`src/rtl/hack_rom_loader_pkg.sv`:
```
// Shared types and constants for the Hack ROM loader.
package hack_pkg;

   localparam int unsigned HACK_WORD_W = 16;
   localparam int unsigned HACK_ROM_AW = 15;

   typedef enum logic [2:0] {
      IDLE,
      LOAD,
      FLUSH,
      HOLD,
      RUN
   } state_t;

   // Ceiling log2 usable in constant expressions; clog2(0) and clog2(1) are 0.
   function automatic int unsigned clog2(input int unsigned v);
      int unsigned r;
      r = 0;
      for (int unsigned i = 0; i < 32; i++) begin
         if ((64'd1 << i) < 64'(v)) r = i + 1;
      end
      return r;
   endfunction

endpackage

```
`src/rtl/hack_rom_loader_if.sv`:
```
// IOCTL byte stream in, ROM word writes and CPU boot control out.
interface hack_rom_loader_if
   import hack_pkg::*;
#(
   parameter int unsigned WORD_W   = HACK_WORD_W,
   parameter int unsigned ROM_AW   = HACK_ROM_AW,
   parameter int unsigned IOCTL_AW = 16
) ();

   logic                ioctl_download;
   logic                ioctl_wr;
   logic [IOCTL_AW-1:0] ioctl_addr;
   logic [7:0]          ioctl_din;
   logic                rom_we;
   logic [ROM_AW-1:0]   rom_waddr;
   logic [WORD_W-1:0]   rom_wdata;
   logic                cpu_reset;
   logic                busy;
   logic [ROM_AW:0]     words_loaded;
   logic                load_error;

   // HPS / system side
   modport master (
      output ioctl_download, ioctl_wr, ioctl_addr, ioctl_din,
      input  rom_we, rom_waddr, rom_wdata, cpu_reset, busy, words_loaded, load_error
   );

   // Loader side
   modport slave (
      input  ioctl_download, ioctl_wr, ioctl_addr, ioctl_din,
      output rom_we, rom_waddr, rom_wdata, cpu_reset, busy, words_loaded, load_error
   );

endinterface

```
`src/rtl/hack_rom_loader_assembler.sv`:
```
// Collects bytes into a ROM word by lane and emits the word when complete or flushed.
module hack_byte_assembler
   import hack_pkg::*;
#(
   parameter int unsigned WORD_W     = HACK_WORD_W,
   parameter int unsigned ROM_AW     = HACK_ROM_AW,
   parameter bit          BIG_ENDIAN = 1'b0,
   localparam int unsigned BPW       = WORD_W / 8,
   localparam int unsigned LW        = (clog2(BPW) > 0) ? clog2(BPW) : 1
) (
   input  logic              clk,
   input  logic              reset,
   input  logic              clear,
   input  logic              flush,
   input  logic              wr_en,
   input  logic [LW-1:0]     lane,
   input  logic [ROM_AW-1:0] word_idx,
   input  logic [7:0]        din,
   output logic              emit_c,
   output logic              mismatch_c,
   output logic              pending_c,
   output logic              rom_we,
   output logic [ROM_AW-1:0] rom_waddr,
   output logic [WORD_W-1:0] rom_wdata
);

   logic [WORD_W-1:0] asm_q, asm_b, asm_n;
   logic [BPW-1:0]    mask_q, mask_b, mask_n;
   logic [ROM_AW-1:0] idx_q, idx_n;
   logic              complete_c;

   // Merge this cycle's byte into the pending word; a foreign word index drops the partial word
   always_comb begin
      asm_b      = clear ? '0 : asm_q;
      mask_b     = clear ? '0 : mask_q;
      idx_n      = idx_q;
      mismatch_c = 1'b0;
      complete_c = 1'b0;
      if (wr_en && (mask_b != '0) && (word_idx != idx_q)) begin
         mismatch_c = 1'b1;
         asm_b      = '0;
         mask_b     = '0;
      end
      asm_n  = asm_b;
      mask_n = mask_b;
      if (wr_en) begin
         for (int unsigned i = 0; i < BPW; i++) begin
            if (lane == LW'(i)) begin
               asm_n[8*(BIG_ENDIAN ? (BPW - 1 - i) : i) +: 8] = din;
               mask_n[i] = 1'b1;
            end
         end
         idx_n      = word_idx;
         complete_c = (lane == LW'(BPW - 1));
      end
      emit_c    = complete_c || (flush && (mask_q != '0));
      pending_c = (mask_n != '0) && !complete_c;
   end

   // Assembly state and the registered ROM write port
   always_ff @(posedge clk) begin
      if (reset) begin
         asm_q     <= '0;
         mask_q    <= '0;
         idx_q     <= '0;
         rom_we    <= 1'b0;
         rom_waddr <= '0;
         rom_wdata <= '0;
      end else begin
         rom_we <= emit_c;
         if (complete_c) begin
            rom_waddr <= idx_n;
            rom_wdata <= asm_n;
         end else if (emit_c) begin
            rom_waddr <= idx_q;
            rom_wdata <= asm_q;
         end
         if (emit_c) begin
            asm_q  <= '0;
            mask_q <= '0;
         end else begin
            asm_q  <= asm_n;
            mask_q <= mask_n;
         end
         idx_q <= idx_n;
      end
   end

endmodule

```
`src/rtl/hack_rom_loader.sv`:
```
// Boot loader: IOCTL bytes -> ROM words, with CPU reset sequencing around the download.
module hack_rom_loader
   import hack_pkg::*;
#(
   parameter int unsigned WORD_W      = HACK_WORD_W,
   parameter int unsigned ROM_AW      = HACK_ROM_AW,
   parameter int unsigned IOCTL_AW    = 16,
   parameter bit          BIG_ENDIAN  = 1'b0,
   parameter int unsigned HOLD_CYCLES = 4
) (
   input logic              clk,
   input logic              reset,
   hack_rom_loader_if.slave bus
);

   localparam int unsigned BPW = WORD_W / 8;
   localparam int unsigned LW  = (clog2(BPW) > 0) ? clog2(BPW) : 1;
   localparam int unsigned CW  = (clog2(HOLD_CYCLES + 1) > 0) ? clog2(HOLD_CYCLES + 1) : 1;
   localparam int unsigned NW  = ROM_AW + 1;
   localparam logic [NW-1:0] WORDS_MAX = NW'(1) << ROM_AW;

   state_t              state_q, state_d;
   logic                dl_q;
   logic                dl_rise_c, dl_fall_c, accept_c, in_range_c, wr_en_c, flush_c;
   logic [IOCTL_AW-1:0] word_full_c;
   logic [LW-1:0]       lane_c;
   logic [CW-1:0]       hold_q;
   logic                emit_c, mismatch_c, pending_c;
   logic                cpu_reset_q, busy_q, load_error_q;
   logic [NW-1:0]       words_q;
   logic                rom_we;
   logic [ROM_AW-1:0]   rom_waddr;
   logic [WORD_W-1:0]   rom_wdata;

   // Address split, download edge detection and byte acceptance
   always_comb begin
      lane_c      = LW'(bus.ioctl_addr % IOCTL_AW'(BPW));
      word_full_c = bus.ioctl_addr / IOCTL_AW'(BPW);
      in_range_c  = (word_full_c >> ROM_AW) == '0;
      dl_rise_c   = bus.ioctl_download && !dl_q;
      dl_fall_c   = !bus.ioctl_download && dl_q;
      accept_c    = bus.ioctl_wr && ((state_q == LOAD) || dl_rise_c);
      wr_en_c     = accept_c && in_range_c;
      flush_c     = (state_q == FLUSH) && !dl_rise_c;
   end

   hack_byte_assembler #(
      .WORD_W     (WORD_W),
      .ROM_AW     (ROM_AW),
      .BIG_ENDIAN (BIG_ENDIAN)
   ) u_asm (
      .clk        (clk),
      .reset      (reset),
      .clear      (dl_rise_c),
      .flush      (flush_c),
      .wr_en      (wr_en_c),
      .lane       (lane_c),
      .word_idx   (ROM_AW'(word_full_c)),
      .din        (bus.ioctl_din),
      .emit_c     (emit_c),
      .mismatch_c (mismatch_c),
      .pending_c  (pending_c),
      .rom_we     (rom_we),
      .rom_waddr  (rom_waddr),
      .rom_wdata  (rom_wdata)
   );

   // Next-state logic; a new download start wins from any state
   always_comb begin
      state_d = state_q;
      if (dl_rise_c) begin
         state_d = LOAD;
      end else begin
         case (state_q)
            IDLE:    state_d = HOLD;
            LOAD:    if (dl_fall_c) state_d = pending_c ? FLUSH : HOLD;
            FLUSH:   state_d = HOLD;
            HOLD:    if (hold_q <= CW'(1)) state_d = RUN;
            RUN:     state_d = RUN;
            default: state_d = HOLD;
         endcase
      end
   end

   // State register
   always_ff @(posedge clk) begin
      if (reset) state_q <= HOLD;
      else       state_q <= state_d;
   end

   // Hold countdown, download edge tracking and status outputs
   always_ff @(posedge clk) begin
      if (reset) begin
         dl_q         <= 1'b0;
         hold_q       <= CW'(HOLD_CYCLES);
         cpu_reset_q  <= 1'b1;
         busy_q       <= 1'b1;
         words_q      <= '0;
         load_error_q <= 1'b0;
      end else begin
         dl_q <= bus.ioctl_download;
         if ((state_d == HOLD) && (state_q != HOLD)) hold_q <= CW'(HOLD_CYCLES);
         else if (state_q == HOLD)                   hold_q <= hold_q - CW'(1);
         cpu_reset_q <= (state_d != RUN);
         busy_q      <= (state_d != RUN);
         if (dl_rise_c)                              words_q <= emit_c ? NW'(1) : '0;
         else if (emit_c && (words_q != WORDS_MAX))  words_q <= words_q + NW'(1);
         load_error_q <= (load_error_q && !dl_rise_c) || mismatch_c || (accept_c && !in_range_c);
      end
   end

   assign bus.rom_we       = rom_we;
   assign bus.rom_waddr    = rom_waddr;
   assign bus.rom_wdata    = rom_wdata;
   assign bus.cpu_reset    = cpu_reset_q;
   assign bus.busy         = busy_q;
   assign bus.words_loaded = words_q;
   assign bus.load_error   = load_error_q;

endmodule

```
`src/flat_wrapper.sv`:
```
// flat-port wrapper written by rule: the top's interface ports become plain ports
module hack_rom_loader_flat import hack_pkg::*;
#(
   parameter int unsigned WORD_W      = HACK_WORD_W,
   parameter int unsigned ROM_AW      = HACK_ROM_AW,
   parameter int unsigned IOCTL_AW    = 16,
   parameter bit          BIG_ENDIAN  = 1'b0,
   parameter int unsigned HOLD_CYCLES = 4
)
  (clk, reset, bus_ioctl_download, bus_ioctl_wr, bus_ioctl_addr, bus_ioctl_din, bus_rom_we, bus_rom_waddr, bus_rom_wdata, bus_cpu_reset, bus_busy, bus_words_loaded, bus_load_error);
  hack_rom_loader_if #(.WORD_W(WORD_W), .ROM_AW(ROM_AW), .IOCTL_AW(IOCTL_AW)) bus_i ();
  input logic clk;
  input logic reset;
  input wire logic [$bits(bus_i.ioctl_download)-1:0] bus_ioctl_download;
  input wire logic [$bits(bus_i.ioctl_wr)-1:0] bus_ioctl_wr;
  input wire logic [$bits(bus_i.ioctl_addr)-1:0] bus_ioctl_addr;
  input wire logic [$bits(bus_i.ioctl_din)-1:0] bus_ioctl_din;
  output wire logic [$bits(bus_i.rom_we)-1:0] bus_rom_we;
  output wire logic [$bits(bus_i.rom_waddr)-1:0] bus_rom_waddr;
  output wire logic [$bits(bus_i.rom_wdata)-1:0] bus_rom_wdata;
  output wire logic [$bits(bus_i.cpu_reset)-1:0] bus_cpu_reset;
  output wire logic [$bits(bus_i.busy)-1:0] bus_busy;
  output wire logic [$bits(bus_i.words_loaded)-1:0] bus_words_loaded;
  output wire logic [$bits(bus_i.load_error)-1:0] bus_load_error;
  assign bus_i.ioctl_download = bus_ioctl_download;
  assign bus_i.ioctl_wr = bus_ioctl_wr;
  assign bus_i.ioctl_addr = bus_ioctl_addr;
  assign bus_i.ioctl_din = bus_ioctl_din;
  assign bus_rom_we = bus_i.rom_we;
  assign bus_rom_waddr = bus_i.rom_waddr;
  assign bus_rom_wdata = bus_i.rom_wdata;
  assign bus_cpu_reset = bus_i.cpu_reset;
  assign bus_busy = bus_i.busy;
  assign bus_words_loaded = bus_i.words_loaded;
  assign bus_load_error = bus_i.load_error;
  hack_rom_loader #(.WORD_W(WORD_W), .ROM_AW(ROM_AW), .IOCTL_AW(IOCTL_AW), .BIG_ENDIAN(BIG_ENDIAN), .HOLD_CYCLES(HOLD_CYCLES)) u_core (.clk(clk), .reset(reset), .bus(bus_i));
endmodule
```
`config.mk`:
```
export PLATFORM = ihp-sg13g2
export DESIGN_NAME = hack_rom_loader_flat
export DESIGN_NICKNAME = d
export VERILOG_FILES = /design/src/rtl/hack_rom_loader_pkg.sv /design/src/rtl/hack_rom_loader_if.sv /design/src/rtl/hack_rom_loader_assembler.sv /design/src/rtl/hack_rom_loader.sv /design/src/flat_wrapper.sv
export SDC_FILE = /design/constraint.sdc
export NUM_CORES = 1
export LEC_CHECK = 0
export BUFFER_PORTS_ARGS = -buffer_cell sg13g2_buf_2
export CORE_MARGIN = 20
export CORE_UTILIZATION = 25
export DETAILED_ROUTE_END_ITERATION = 8
export PLACE_DENSITY = 0.41
export SETUP_SLACK_MARGIN = 0.5
export SYNTH_ARGS = -nofsm -noshare
export SYNTH_HDL_FRONTEND = slang
export SYNTH_SLANG_ARGS = --single-unit
```
`constraint.sdc`:
```
create_clock -name clk -period 1.8 [get_ports clk]
set_clock_uncertainty 0.2 [all_clocks]
set_input_delay 0.09 -clock clk [delete_from_list [all_inputs] [get_ports clk]]
set_output_delay 0.09 -clock clk [all_outputs]
set_load 0.005 [all_outputs]
```
==> results of run 1 <==
-- state kept, by name, indices dropped and copies added (netlist names), 2 cells and up --
signal,cells
u_core.bus.words_loaded,16
u_core.hold_q,3
u_core.state_q,3
u_core.u_asm.asm_q,16
u_core.u_asm.idx_q,15
u_core.u_asm.mask_q,2
u_core.u_asm.rom_waddr,15
u_core.u_asm.rom_wdata,16
-- worst max-delay path: cells and delay by family (launching register included) --
family	cells	cell delay [ns]
and+or+nand+nor	1	0.11
buffers and inverters	5	0.48
DFF	1	0.17
AOI/OAI and AO/OA	4	0.38
-- cell type report --
| type | instances | area [um2] | share of cell area |
|---|---|---|---|
| sequential | 90 | 4430 | 0.334 |
| clock buffer | 26 | 815 | 0.0613 |
| inverter | 33 | 180 | 0.0135 |
| timing repair buffer | 239 | 3000 | 0.226 |
| clock inverter | 6 | 32.7 | 0.00246 |
| multi-input combinational | 379 | 4170 | 0.314 |
| tie | 90 | 653 | 0.0492 |
-- power by group --
part	switching (mW)	internal, mW
Clock	0.671	1.40
Sequential	0.0498	2.86
Combinational	0.407	0.502
Total	1.13	4.76
-- cell usage after synthesis --
master	instances	area share
a21o_1	16	0.023
a21oi_1	59	0.062
a21oi_2	1	0.0017
a221oi_1	4	0.0067
a22oi_1	3	0.0038
and2_1	19	0.020
and3_1	25	0.037
and4_1	2	0.0033
buf_1	28	0.023
buf_2	10	0.010
buf_4	6	0.010
buf_8	1	0.0027
dfrbpq_1	90	0.51
inv_1	33	0.021
mux2_1	5	0.010
nand2_1	58	0.049
nand2_2	1	0.0013
nand2b_1	5	0.0052
nand2b_2	2	0.0033
nand3_1	21	0.022
nand3b_1	2	0.0029
nand4_1	9	0.011
nor2_1	40	0.033
nor2b_1	6	0.0063
nor3_1	51	0.053
nor4_1	8	0.010
nor4_2	1	0.0025
o21ai_1	18	0.019
or2_1	1	0.0010
or3_1	3	0.0044
tiehi	1	0.00084
xnor2_1	15	0.025
xor2_1	4	0.0067
-- stage by stage --
step / util / instances
CTS: 0.377 / 841
global route: 0.394 / 863
detailed placement: 0.300 / 728
floorplan: - / 637
finish: 0.394 / 863
global placement: 0.300 / 728
-- timing repair --
| action | in CTS | in global routing |
|---|---|---|
| setup endpoints to repair | 86 | 86 |
| resized for setup | 140 | 45 |
| gates cloned | 0 | 0 |
| setup buffers | 48 | 22 |
| hold buffers | 33 | 0 |
| endpoints found under the hold margin | 77 | 0 |
| pin swaps | 68 | 32 |
-- path summary, 6_finish.rpt --
kind	end	slack [ns]
worst max-delay path	u_core.bus.words_loaded[2]$_SDFFE_PP0P_	0.32
worst min-delay path	u_core.u_asm.asm_q[1]$_SDFF_PP0_	0.04
worst max register to register	u_core.bus.words_loaded[2]$_SDFFE_PP0P_	0.32
worst min register to register	u_core.u_asm.asm_q[12]$_SDFF_PP0_	0.08
-- cells by family after synthesis --
logic type | Yosys count
AO/OA/AOI/OAI | 101
XOR/XNOR | 19
buffers and inverters | 78
flip-flops | 90
multiplexers | 5
other | 1
AND/OR/NAND/NOR | 254
-- per-layer routing --
| metal | GRT usage | wire [um] | vias up |
|---|---|---|---|
| Metal1 | - | - | 2456 |
| Metal2 | 0.135 | 11500 | 1989 |
| Metal3 | 0.0875 | 9050 | 63 |
| Metal4 | 0.000857 | 439 | 0 |
| Metal5 | 0 | 0 | - |
==> impl_summary.md, run 1 <==
GRT
The number of antenna violations at the first check in global routing is 0. For this run, the total global-route usage over all layers was measured as 0.0546. The maximum number of pins on one net before global-route repair is 17. The via count of the first global-routing pass came to 4745. Summed over all layers, the global routing overflow is 0.

The first global-routing pass estimated about 32000 um of wire.

Synthesis
Synthesis handed over a netlist of 548 instances. The synthesized netlist contains 33 unique library cells. Of the total synthesized cell area, the portion taken by XOR and XNOR cells is 0.0318. The portion of the post-synthesis area used by sequential elements is 0.508. The share of the synthesized area in compound gates (AO/OA/AOI/OAI) is 0.116. After synthesis, the largest family of logic cells by area is simple AND/OR/NAND/NOR gates. The post-synthesis instance area is about 8700 um2. The number of flip-flops and latches in the synthesized netlist is 90. The simple logic cell fraction of the synthesized area is 0.265. The multiplexer share of the synthesized area is 0.0105. The average cell area after synthesis is roughly 16 um2. For this run, the number of Yosys warnings is 1.

Placed design
Summing all placed instances gives a cell area of between 10000 and 15000 um2. Detailed placement finished with a half-perimeter wire length of about 15000 um. The weighted congestion reported at the end of routability-driven placement is just over 0.5.

Port buffering added 78 buffers. Before CTS, the worst setup slack after placement is between 0.1 and 0.15 ns.

Min path
The worst hold path cell count is 5. The worst hold path begins at bus_ioctl_wr. The worst hold path class is input port to flop.

Timing
Setup violations remaining at the end of the flow were counted as 0. The highest clock rate is between 0.6 and 0.7 GHz. Adding up every negative setup slack in the final design gives 0 ns. The smallest clock period supported by the final layout is computed as between 1 and 1.5 ns. Setup repair after global routing could not meet its margin everywhere. The number of endpoints with negative hold slack in the final report is 0.

The relative slew slack is 0.909. The pin slew with the least headroom to its limit is ~0.23 ns. Hold is met by a little under 0.04 ns.

The number of max-slew violations in the final report came to 0. Setup slack on the critical path of the routed design comes to roughly 0.32 ns. The number of max-fanout violations in the final report is 1. The fraction of the cycle the final worst path needs is 0.825.

Die
The number of tap instances is 0. The floorplan die area is 51200 um2. The die extent in x is 226 um.

For this design the top-level I/O count stands at roughly 80. The initial cell density of the core is 0.257. The region available for standard cell placement spans about 34000 um2. Row generation in the floorplan step produced 48 rows. Measured along the y axis, the die boundary spans between 200 and 250 um.

Route
The number of search-and-repair iterations in the first detailed-routing pass is 4. The average routed wire per standard cell is approximately 24 um. In the routed design, unresolved DRC markers number 0. After the first detailed-routing iteration, the DRC count stood at approximately 150. The count of antenna-violating nets left after detailed routing is 0. Summed over all layers, the routed wires come to between 20000 and 25000 um. The detailed-route via count is about 4500.

The mean number of vias per cell is ~5.2.

Outcome
The run finished, with violations left. The checks that failed: fanout limit.

Setup path
The data arrival time at the worst-slack endpoint is ~1.5 ns. The worst flop-to-flop path startpoint is u_core.state_q[2]$_SDFF_PP0_. The classification of the worst setup path is flop to flop. For the worst flop-to-flop path, the logic depth is 10.

For the worst setup path, the data required time is approximately 1.8 ns. The nature of the critical path endpoint is a flop. In this design, the stage delay of the slowest critical-path cell is between 0.15 and 0.2 ns. The maximum fanout along the worst path is 5. The origin of the worst setup path is u_core.state_q[2]$_SDFF_PP0_.

Among all stages on the critical path, the largest delay is contributed by dfrbpq_1. STA classifies the critical path startpoint as a flop. Traced cell by cell, the critical path runs through nand2b_2 > o21ai_1 > buf_2 > buf_2 > a21oi_2 > buf_8 > buf_1 > buf_1 > o21ai_1 > a21oi_1.

Clock network
The clock tree synthesis step divided the H-tree into 4 levels. The number of clock sinks is 90. No sink is reached through more buffers than the 2 on the longest clock path. At the later pin of the worst-skew pair, clock insertion delay measures around 0.3 ns. The tree is rooted in a buf_8. The register clock-pin slew on the reported worst setup and hold paths is roughly 0.030 ns. The clock tree from TritonCTS is built.

The number of buffers added by the clock tree synthesis step is 17.

Final layout
The filler cells instantiated in the layout total 2177. The share of final-layout standard cells stronger than drive strength 1 is 0.300. The library cell used most frequently in the layout, excluding fill and tap cells, is buf_2. The finished cells cover between 10000 and 15000 um2. The number of nets in the layout is between 800 and 900.

The area growth from synthesis to layout is 53.1%. The repair_antennas step left the layout with diodes totalling 0. The top cell types in the final layout, fill and taps aside, are buf_2, tiehi, buf_1.

Run
Max-cap violations in this run came to 0.

Pwr
Dividing total power by cell area gives a power density of 443 nW/um2. Across the VDD grid, the largest voltage drop is 12.1 mV. The design draws around 5.9 mW.

The static leakage is ~1400 nW.
Power figures use the tool's default switching activity.
==> inputs of run 2 (changes only) <==
Clock period 1.8 ns to 1.43 ns, I/O delays scaled along.
==> run 2 against run 1 <==
Compared with the run above:
- core utilization grew 0.37 points
- combinational power grew 25%
- die area is the same
- the run ends with hold timing, fanout limit unresolved
- sequential cell count is the same
- clock-buffer cell count shrank 9
- worst setup slack lost 0.28 ns
- via count shrank 2.7%
- sequential power grew 26%
- first-iteration DRC count grew 0.68%
- maximum frequency grew 6.2%
- power grew 24%
- non-clock buffer count shrank 17
==> impl_summary.md, run 2 (synthesis results as in run 1) <==
Outcome
The flow ran to the end, but the final reports show violations. The checks that failed: hold timing, fanout limit.

Clock network
Buffers inserted during clock tree synthesis total 17. The tree is rooted in a buf_8. Clock-pin slew was measured on the worst setup and hold paths at around 0.03 ns. The longest clock path from root to sink contains 2 buffers. The number of clock sinks is 90. TritonCTS built the clock tree.

The number of buffers inserted for hold repair after clock tree synthesis is 29. The H-tree depth is 4. Clock latency on the worst-skew pair, taken at its later pin, is ~0.31 ns.

Route
The first detailed-routing pass ran for 4 iterations. The detailed-route via count is approximately 4400. The mean number of vias per cell is 5.24.

The Metal4 wire length is between 90 and 100 um. After detailed routing, the wire length on Metal2 is around 12000 um. The total wirelength of the detailed-routed design is about 21000 um. For this block, the initial DRC count from the detailed router was 149. In the detailed route, the total length drawn on Metal3 is about 8900 um. For this run, design rule violations remaining after detail routing come to 0. The average routed wire per standard cell is ~25 um. The count of antenna-violating nets left after detailed routing is 0.

Die
The initialized floorplan defines 48 standard-cell rows. The die extent in x is between 200 and 250 um. The total core area is between 30000 and 40000 um2. The floorplan step defined a die boundary enclosing slightly above 50000 um2.

For this design the top-level I/O count stands at 79. The initial cell density of the core is 0.257. Measured along the y axis, the die boundary spans around 230 um. Tap insertion was completed with 0 tapcells.

GRT
The first global-routing pass estimated approximately 32000 um of wire. The leftover overflow at the end of global routing is 0. The via count of the first global-routing pass was roughly 4700. The maximum number of pins on one net before global-route repair is 17.

The overall fraction of global-route tracks in use is 0.0546. The number of antenna violations at the first check in global routing is 0.

Pwr
The ratio of total power to cell area is 547 nW/um2. The worst voltage drop across the vdd grid is ~15 mV. The design draws between 7 and 8 mW.

The analysis attributes to cell leakage a power of ~1400 nW.

Setup path
Data on the critical path is required at its endpoint by approximately 1.4 ns. The worst register-to-register path begins at u_core.dl_q$_SDFF_PP0_. Data on the critical path arrives at its endpoint at 1.37 ns.

The combined buffer and inverter count along the critical path is 4. The critical path is of the flop to flop type. The slowest cell on the critical path is buf_4.

The nature of the critical path endpoint is a flop. Counting cells, the worst reg-to-reg path comes to 9. The worst setup path is launched from a flop.

Among cell families on the critical path, the largest total delay comes from buffers and inverters. The critical path goes through nand2b_2 > o21ai_1 > buf_2 > buf_2 > buf_8 > a221oi_1 > buf_4 > nand2_2 > o21ai_1. The reg-to-reg setup timing slack is 0.03 ns. For this run, the slowest stage of the critical path takes roughly 0.20 ns. The end of the worst register-to-register path is u_core.u_asm.rom_wdata[7]$_SDFFE_PP0P_. Along the worst path, the maximum fanout reaches 8.

Min path
The worst hold path passes through 5 cells. The sink of the worst hold path is u_core.bus.words_loaded[0]$_SDFFE_PP0P_. The worst hold path class is input port to flop. The worst hold path begins at reset.

Timing
The final critical delay including setup and external delays is between 1 and 1.5 ns. The worst hold slack after final layout is -0.0717 ns. Measured against its own limit, the worst slew margin works out to 0.917. The number of max-slew violations in the final report is 0.

Static timing analysis puts the maximum clock frequency at approximately 0.7 GHz. In the final timing run, aggregate negative setup slack is 0 ns. Setup violations remaining at the end of the flow were counted as 0. Dividing the final minimum period by the clock period gives 0.978.

At the pin with the least slew margin, the transition time is about 0.21 ns. Setup repair after global routing could not meet its margin everywhere. The number of endpoints with negative hold slack in the final report is 2.

The number of max-fanout violations in the final report is 1.

Placed design
The number of input and output port buffers inserted is 78. The final HPWL from detailed placement is around 15000 um. The number of cells after detailed placement is between 700 and 800.

The congestion estimate from routability-driven global placement came to 0.507.

Final layout
At the end of the flow, the number of nets in the layout was about 860. The area overhead of the layout relative to synthesis is 54.5%. In the final layout, the share of cells above drive strength 1 is 0.342.

The final cell count without fillers is 837. The number of fill cells is between 2000 and 2500. The library cell used most frequently in the layout, excluding fill and tap cells, is tiehi. Across the whole layout, storage elements account for between 4000 and 5000 um2.

The total area of multi-input combinational cells is roughly 4200 um2. The number of antenna diodes in the final layout is 0. The library cells used most frequently in the layout, excluding fill and tap cells, are tiehi, buf_2, dfrbpq_1.

Run
The max-cap check violation count is 0.
## run 2: cell types whose count changed in the layout (fill, tap and decap cells not counted), moves of 4 or more
cell	before	now
buf_1	80	44
buf_8	26	46
dfrbpq_1	77	67
dfrbpq_2	13	23
buf_2	96	89
dlygate4sd3_1	33	28
nor3_1	19	15
nor3_2	32	36
## run 2: repair_timing
item,CTS,global route
setup endpoints to repair,100,106
pin swaps,56,40
endpoints found under the hold margin,74,2
resized for setup,123,59
setup buffers,18,6
## run 2: power breakdown
group          switching, mW  internal, mW
combinational          0.508         0.635
sequential            0.0688          3.60
clock                  0.825          1.69
total                   1.40          5.93
## run 2: per-stage QoR
stage	utilization	instance area [um2]	worst slack (ns)
2_1_floorplan	-	9610	0.0134
3_3_place_gp	0.318	10700	-0.0411
3_5_place_dp	0.318	10700	-0.0241
4_1_cts	0.383	12900	0.0322
5_1_grt	0.398	13400	-0.0641
6_report	0.398	13400	0.0316
## run 2: tightest hold or removal path, stage by stage
cell     delay, ns
buf_2         0.07
buf_2         0.10
nor3_1        0.05
nand3_1       0.04
nand3_1       0.05
## run 2: worst max-delay path by stage
stage                                  from                                       to  slack [ns]  cells past startpoint
3_5_place_dp   u_core.state_q[2]$_SDFF_PP0_  u_core.u_asm.rom_wdata[13]$_SDFFE_PP0P_       -0.02                      7
6_report             u_core.dl_q$_SDFF_PP0_   u_core.u_asm.rom_wdata[7]$_SDFFE_PP0P_        0.03                      9
2_1_floorplan  u_core.state_q[2]$_SDFF_PP0_         u_core.u_asm.asm_q[1]$_SDFF_PP0_        0.01                      8
5_1_grt        u_core.state_q[2]$_SDFF_PP0_   u_core.u_asm.rom_wdata[4]$_SDFFE_PP0P_       -0.06                      9
4_1_cts        u_core.state_q[2]$_SDFF_PP0_  u_core.u_asm.rom_waddr[12]$_SDFFE_PP0P_        0.03                      9
3_3_place_gp   u_core.state_q[0]$_SDFF_PP1_  u_core.u_asm.rom_wdata[13]$_SDFFE_PP0P_       -0.04                      8
## run 2: layout make-up
type | instances | share of cell area
Timing Repair Buffer | 222 | 0.235
Inverter | 33 | 0.0134
Clock buffer | 17 | 0.0559
Clock inverter | 6 | 0.00244
Multi-Input combinational cell | 379 | 0.312
Sequential cell | 90 | 0.332
Tie cell | 90 | 0.0487
## run 2: per-layer routing
metal	vias to the layer above	track usage	share of wire
Metal1	2414	-	-
Metal2	1948	0.139	0.57
Metal3	25	0.0854	0.43
Metal4	0	0	0.0045
Metal5	-	0	0
==> inputs of run 3 (changes only) <==
--- a/config.mk
+++ b/config.mk
@@ -9,5 +9,5 @@
 export CORE_MARGIN = 20
-export CORE_UTILIZATION = 25
+export CORE_UTILIZATION = 57
 export DETAILED_ROUTE_END_ITERATION = 8
-export PLACE_DENSITY = 0.41
+export PLACE_DENSITY = 0.82
 export SETUP_SLACK_MARGIN = 0.5
==> constraint.sdc (replaced) <==
create_clock -name clk -period 1.5 [get_ports clk]
set_clock_uncertainty 0.2 [all_clocks]
set_input_delay 0.3 -clock clk [delete_from_list [all_inputs] [get_ports clk]]
set_output_delay 0.3 -clock clk [all_outputs]
set_load 0.005 [all_outputs]
==> run 3 against run 2 <==
Compared with the run above:
- the flow finishes with violations (fanout limit, setup timing)
- clock-buffer cell count increased by 9
- hold slack gained 0.13 ns
- cell count is 8.5% higher
- first-iteration DRC count increased to 4.8 times the previous value
- routed wire length up 57%
- die area shrank 48%
- worst setup slack got worse by 0.18 ns
- clock power is 36% lower
- combinational power is 13% higher
- largest cell class unchanged
- power down 12%
- register-to-register slack worse by 0.18 ns
- critical endpoint is now u_core.u_asm.rom_wdata[1]$_SDFFE_PP0P_
==> impl_summary.md, run 3 (synthesis results as in run 1) <==
Route
The average routed wire per standard cell is approximately 36 um. The detailed-route via count is about 6300. The number of search-and-repair iterations in the first detailed-routing pass is 5. After detailed routing, the total wire length is 32800 um. The count of antenna-violating nets left after detailed routing is 0. In this run, the number of DRC markers left after iteration 0 of detailed routing was 710. In the routed layout, each cell is associated on average with a via count of between 6 and 7. In the routed design, unresolved DRC markers number 0.

Clock network
Clock latency on the worst-skew pair, taken at its later pin, is ~0.34 ns. TritonCTS built the clock tree. The root buffer cell chosen for the clock tree is buf_4. The register clock-pin slew on the reported worst setup and hold paths is 0.04 ns. The H-tree depth is 4. The maximum count of clock buffers along a single path is 2. In this run, CTS created clock tree buffers numbering 17. The number of clock sinks is 90.

Pwr
The register share of total power is 0.548. The internal cell power is slightly below 5 mW. The clock share of power is 0.251. The logic gate share of total power is 0.201. The ratio of total power to cell area is about 470 nW/um2. The switching share of power is 0.230. The power consumption is roughly 6.4 mW. Across the VDD grid, the largest voltage drop is approximately 17 mV.

The total net switching power is ~1.5 mW. The static leakage is 211 nW.

GRT
In the global route stage, Metal3 resource usage came out at 0.156. Entering global routing, the biggest net connects 17 pins. The overall fraction of global-route tracks in use is 0.122. The via count of the first global-routing pass is between 5000 and 6000. For this run the aggregate overflow at the end of global routing stands at 0. The busiest layer in global routing is Metal2. The routing usage on Metal2 is 0.344. In the global route stage, Metal4 resource usage came out at 0.0141.

The wire length of the first global-routing pass is approximately 37000 um. The number of antenna violations at the first check in global routing is 0.

Die
The chip height is 163 um. The number of tap instances is 0. The die extent in x is 163 um.

The total I/O pin count is 79. The die covers 26700 um2. The row count is 31.

The floorplan step defined a core boundary enclosing 14400 um2. For this configuration, the core starts out at a cell density of 0.603.

Min path
The worst hold path belongs to the class input port to flop.

Placed design
The placed instances occupy a cell area of 10700 um2. The count of buffers added on input and output ports is 78. The HPWL after detailed placement is around 14000 um. The number of cells after detailed placement is between 700 and 800.

The weighted congestion reported at the end of routability-driven placement is between 0.5 and 0.6.

Final layout
The repair_antennas step left the layout with diodes totalling 0. The layout has roughly 220 filler cells. The library cell used most frequently in the layout, excluding fill and tap cells, is buf_1.

After the last flow step, the layout net total stands at between 900 and 1000. Compared with the post-synthesis result, the final layout area differs by 58.9%. Of the cells placed in the final design, the portion with a size suffix greater than 1 is 0.372. Summing all multi-input logic gate instances after layout gives between 4000 and 5000 um2. The sequential standard cell area is roughly 4500 um2.

The library cells used most frequently in the layout, excluding fill and tap cells, are buf_1, tiehi, buf_2. After routing the design area is 13800 um2. The final cell count without fillers is around 900.

Timing
Dividing the final minimum period by the clock period gives 1.10. After layout, the minimum clock period comes to approximately 1.6 ns. At the pin with the least slew margin, the transition time is roughly 0.27 ns. The slack of the critical path is -0.148 ns. The highest clock rate is 0.607 GHz. The number of max-fanout violations in the final report is 1.

The worst hold slack after final layout is 0.0541 ns. Setup repair after global routing could not meet its margin everywhere. The number of max-slew violations in the final report is 0.

The number of endpoints with negative hold slack in the final report is 0. Setup violations remaining at the end of the flow were counted as 77. Headroom to the max-slew limit came out at 0.892.

Setup path
The data arrival time at the worst-slack endpoint is 1.64 ns. STA puts the critical path data required time at ~1.5 ns. The worst setup path is launched from a flop.

The classification of the worst setup path is flop to flop. In this run the worst path has a maximum fanout of 8. The nature of the critical path endpoint is a flop.

Run
Across the run, the number of max-cap violations was 0.

Outcome
The final reports fail on fanout limit, setup timing. The flow ran to the end, but the final reports show violations.
-- run 3: cell count changes in the layout (fill, tap and decap cells not counted), sizes merged --
cell         change
buf             +82
dlygate4sd3     -11
-- run 3: worst paths after layout --
check | startpoint | endpoint | slack, ns | cells past startpoint
max | u_core.dl_q$_SDFF_PP0_ | u_core.u_asm.rom_wdata[1]$_SDFFE_PP0P_ | -0.15 | 8
min | bus_ioctl_addr[6] | u_core.u_asm.idx_q[5]$_SDFF_PP0_ | 0.05 | 4
max reg2reg | u_core.dl_q$_SDFF_PP0_ | u_core.u_asm.rom_wdata[1]$_SDFFE_PP0P_ | -0.15 | 8
min reg2reg | u_core.u_asm.asm_q[12]$_SDFF_PP0_ | u_core.u_asm.asm_q[12]$_SDFF_PP0_ | 0.10 | 2
-- run 3: cell type report --
type,instances,area share
Tie cell,90,0.0474
Sequential cell,90,0.325
Timing Repair Buffer,284,0.261
Multi-Input combinational cell,379,0.318
Inverter,33,0.0130
Clock buffer,26,0.0332
Clock inverter,6,0.00237
-- run 3: per-stage QoR --
stage	TNS [ns]	utilization	worst slack, ns
global placement	-8.03	0.742	-0.168
global route	-7.95	0.957	-0.216
finish	-5.35	0.957	-0.148
CTS	0	0.891	0.110
floorplan	0	-	0.0543
detailed placement	-8.99	0.742	-0.203
-- run 3: worst max-delay path, cell delays in order (launching register included) --
cell,delay [ns]
dfrbpq_2,0.20
buf_1,0.08
nor2b_2,0.15
buf_2,0.16
nor3_1,0.07
a221oi_1,0.28
buf_4,0.22
nand2_1,0.07
o21ai_1,0.07
-- run 3: routing by layer --
| layer | up-vias | routed length (um) |
|---|---|---|
| Metal2 | 3013 | 15000 |
| Metal5 | - | 81 |
| Metal3 | 771 | 11100 |
| Metal1 | 2547 | - |
| Metal4 | 12 | 6580 |
-- run 3: power by group through the flow --
stage          logic (mW)  clock network [mW]  registers, mW
2_1_floorplan       0.475                   0           3.50
3_3_place_gp        0.674                   0           3.51
3_5_place_dp        0.703                   0           3.52
4_1_cts             0.955                1.55           3.49
5_1_grt              1.36                1.71           3.52
6_report             1.29                1.61           3.52
-- run 3: what timing repair did --
action                     CTS  global route
setup buffers               60            34
gates resized for setup    164            81
pin swaps                   65            44
hold endpoints to repair    17             0
setup endpoints to repair  140           140
hold buffers                17             0
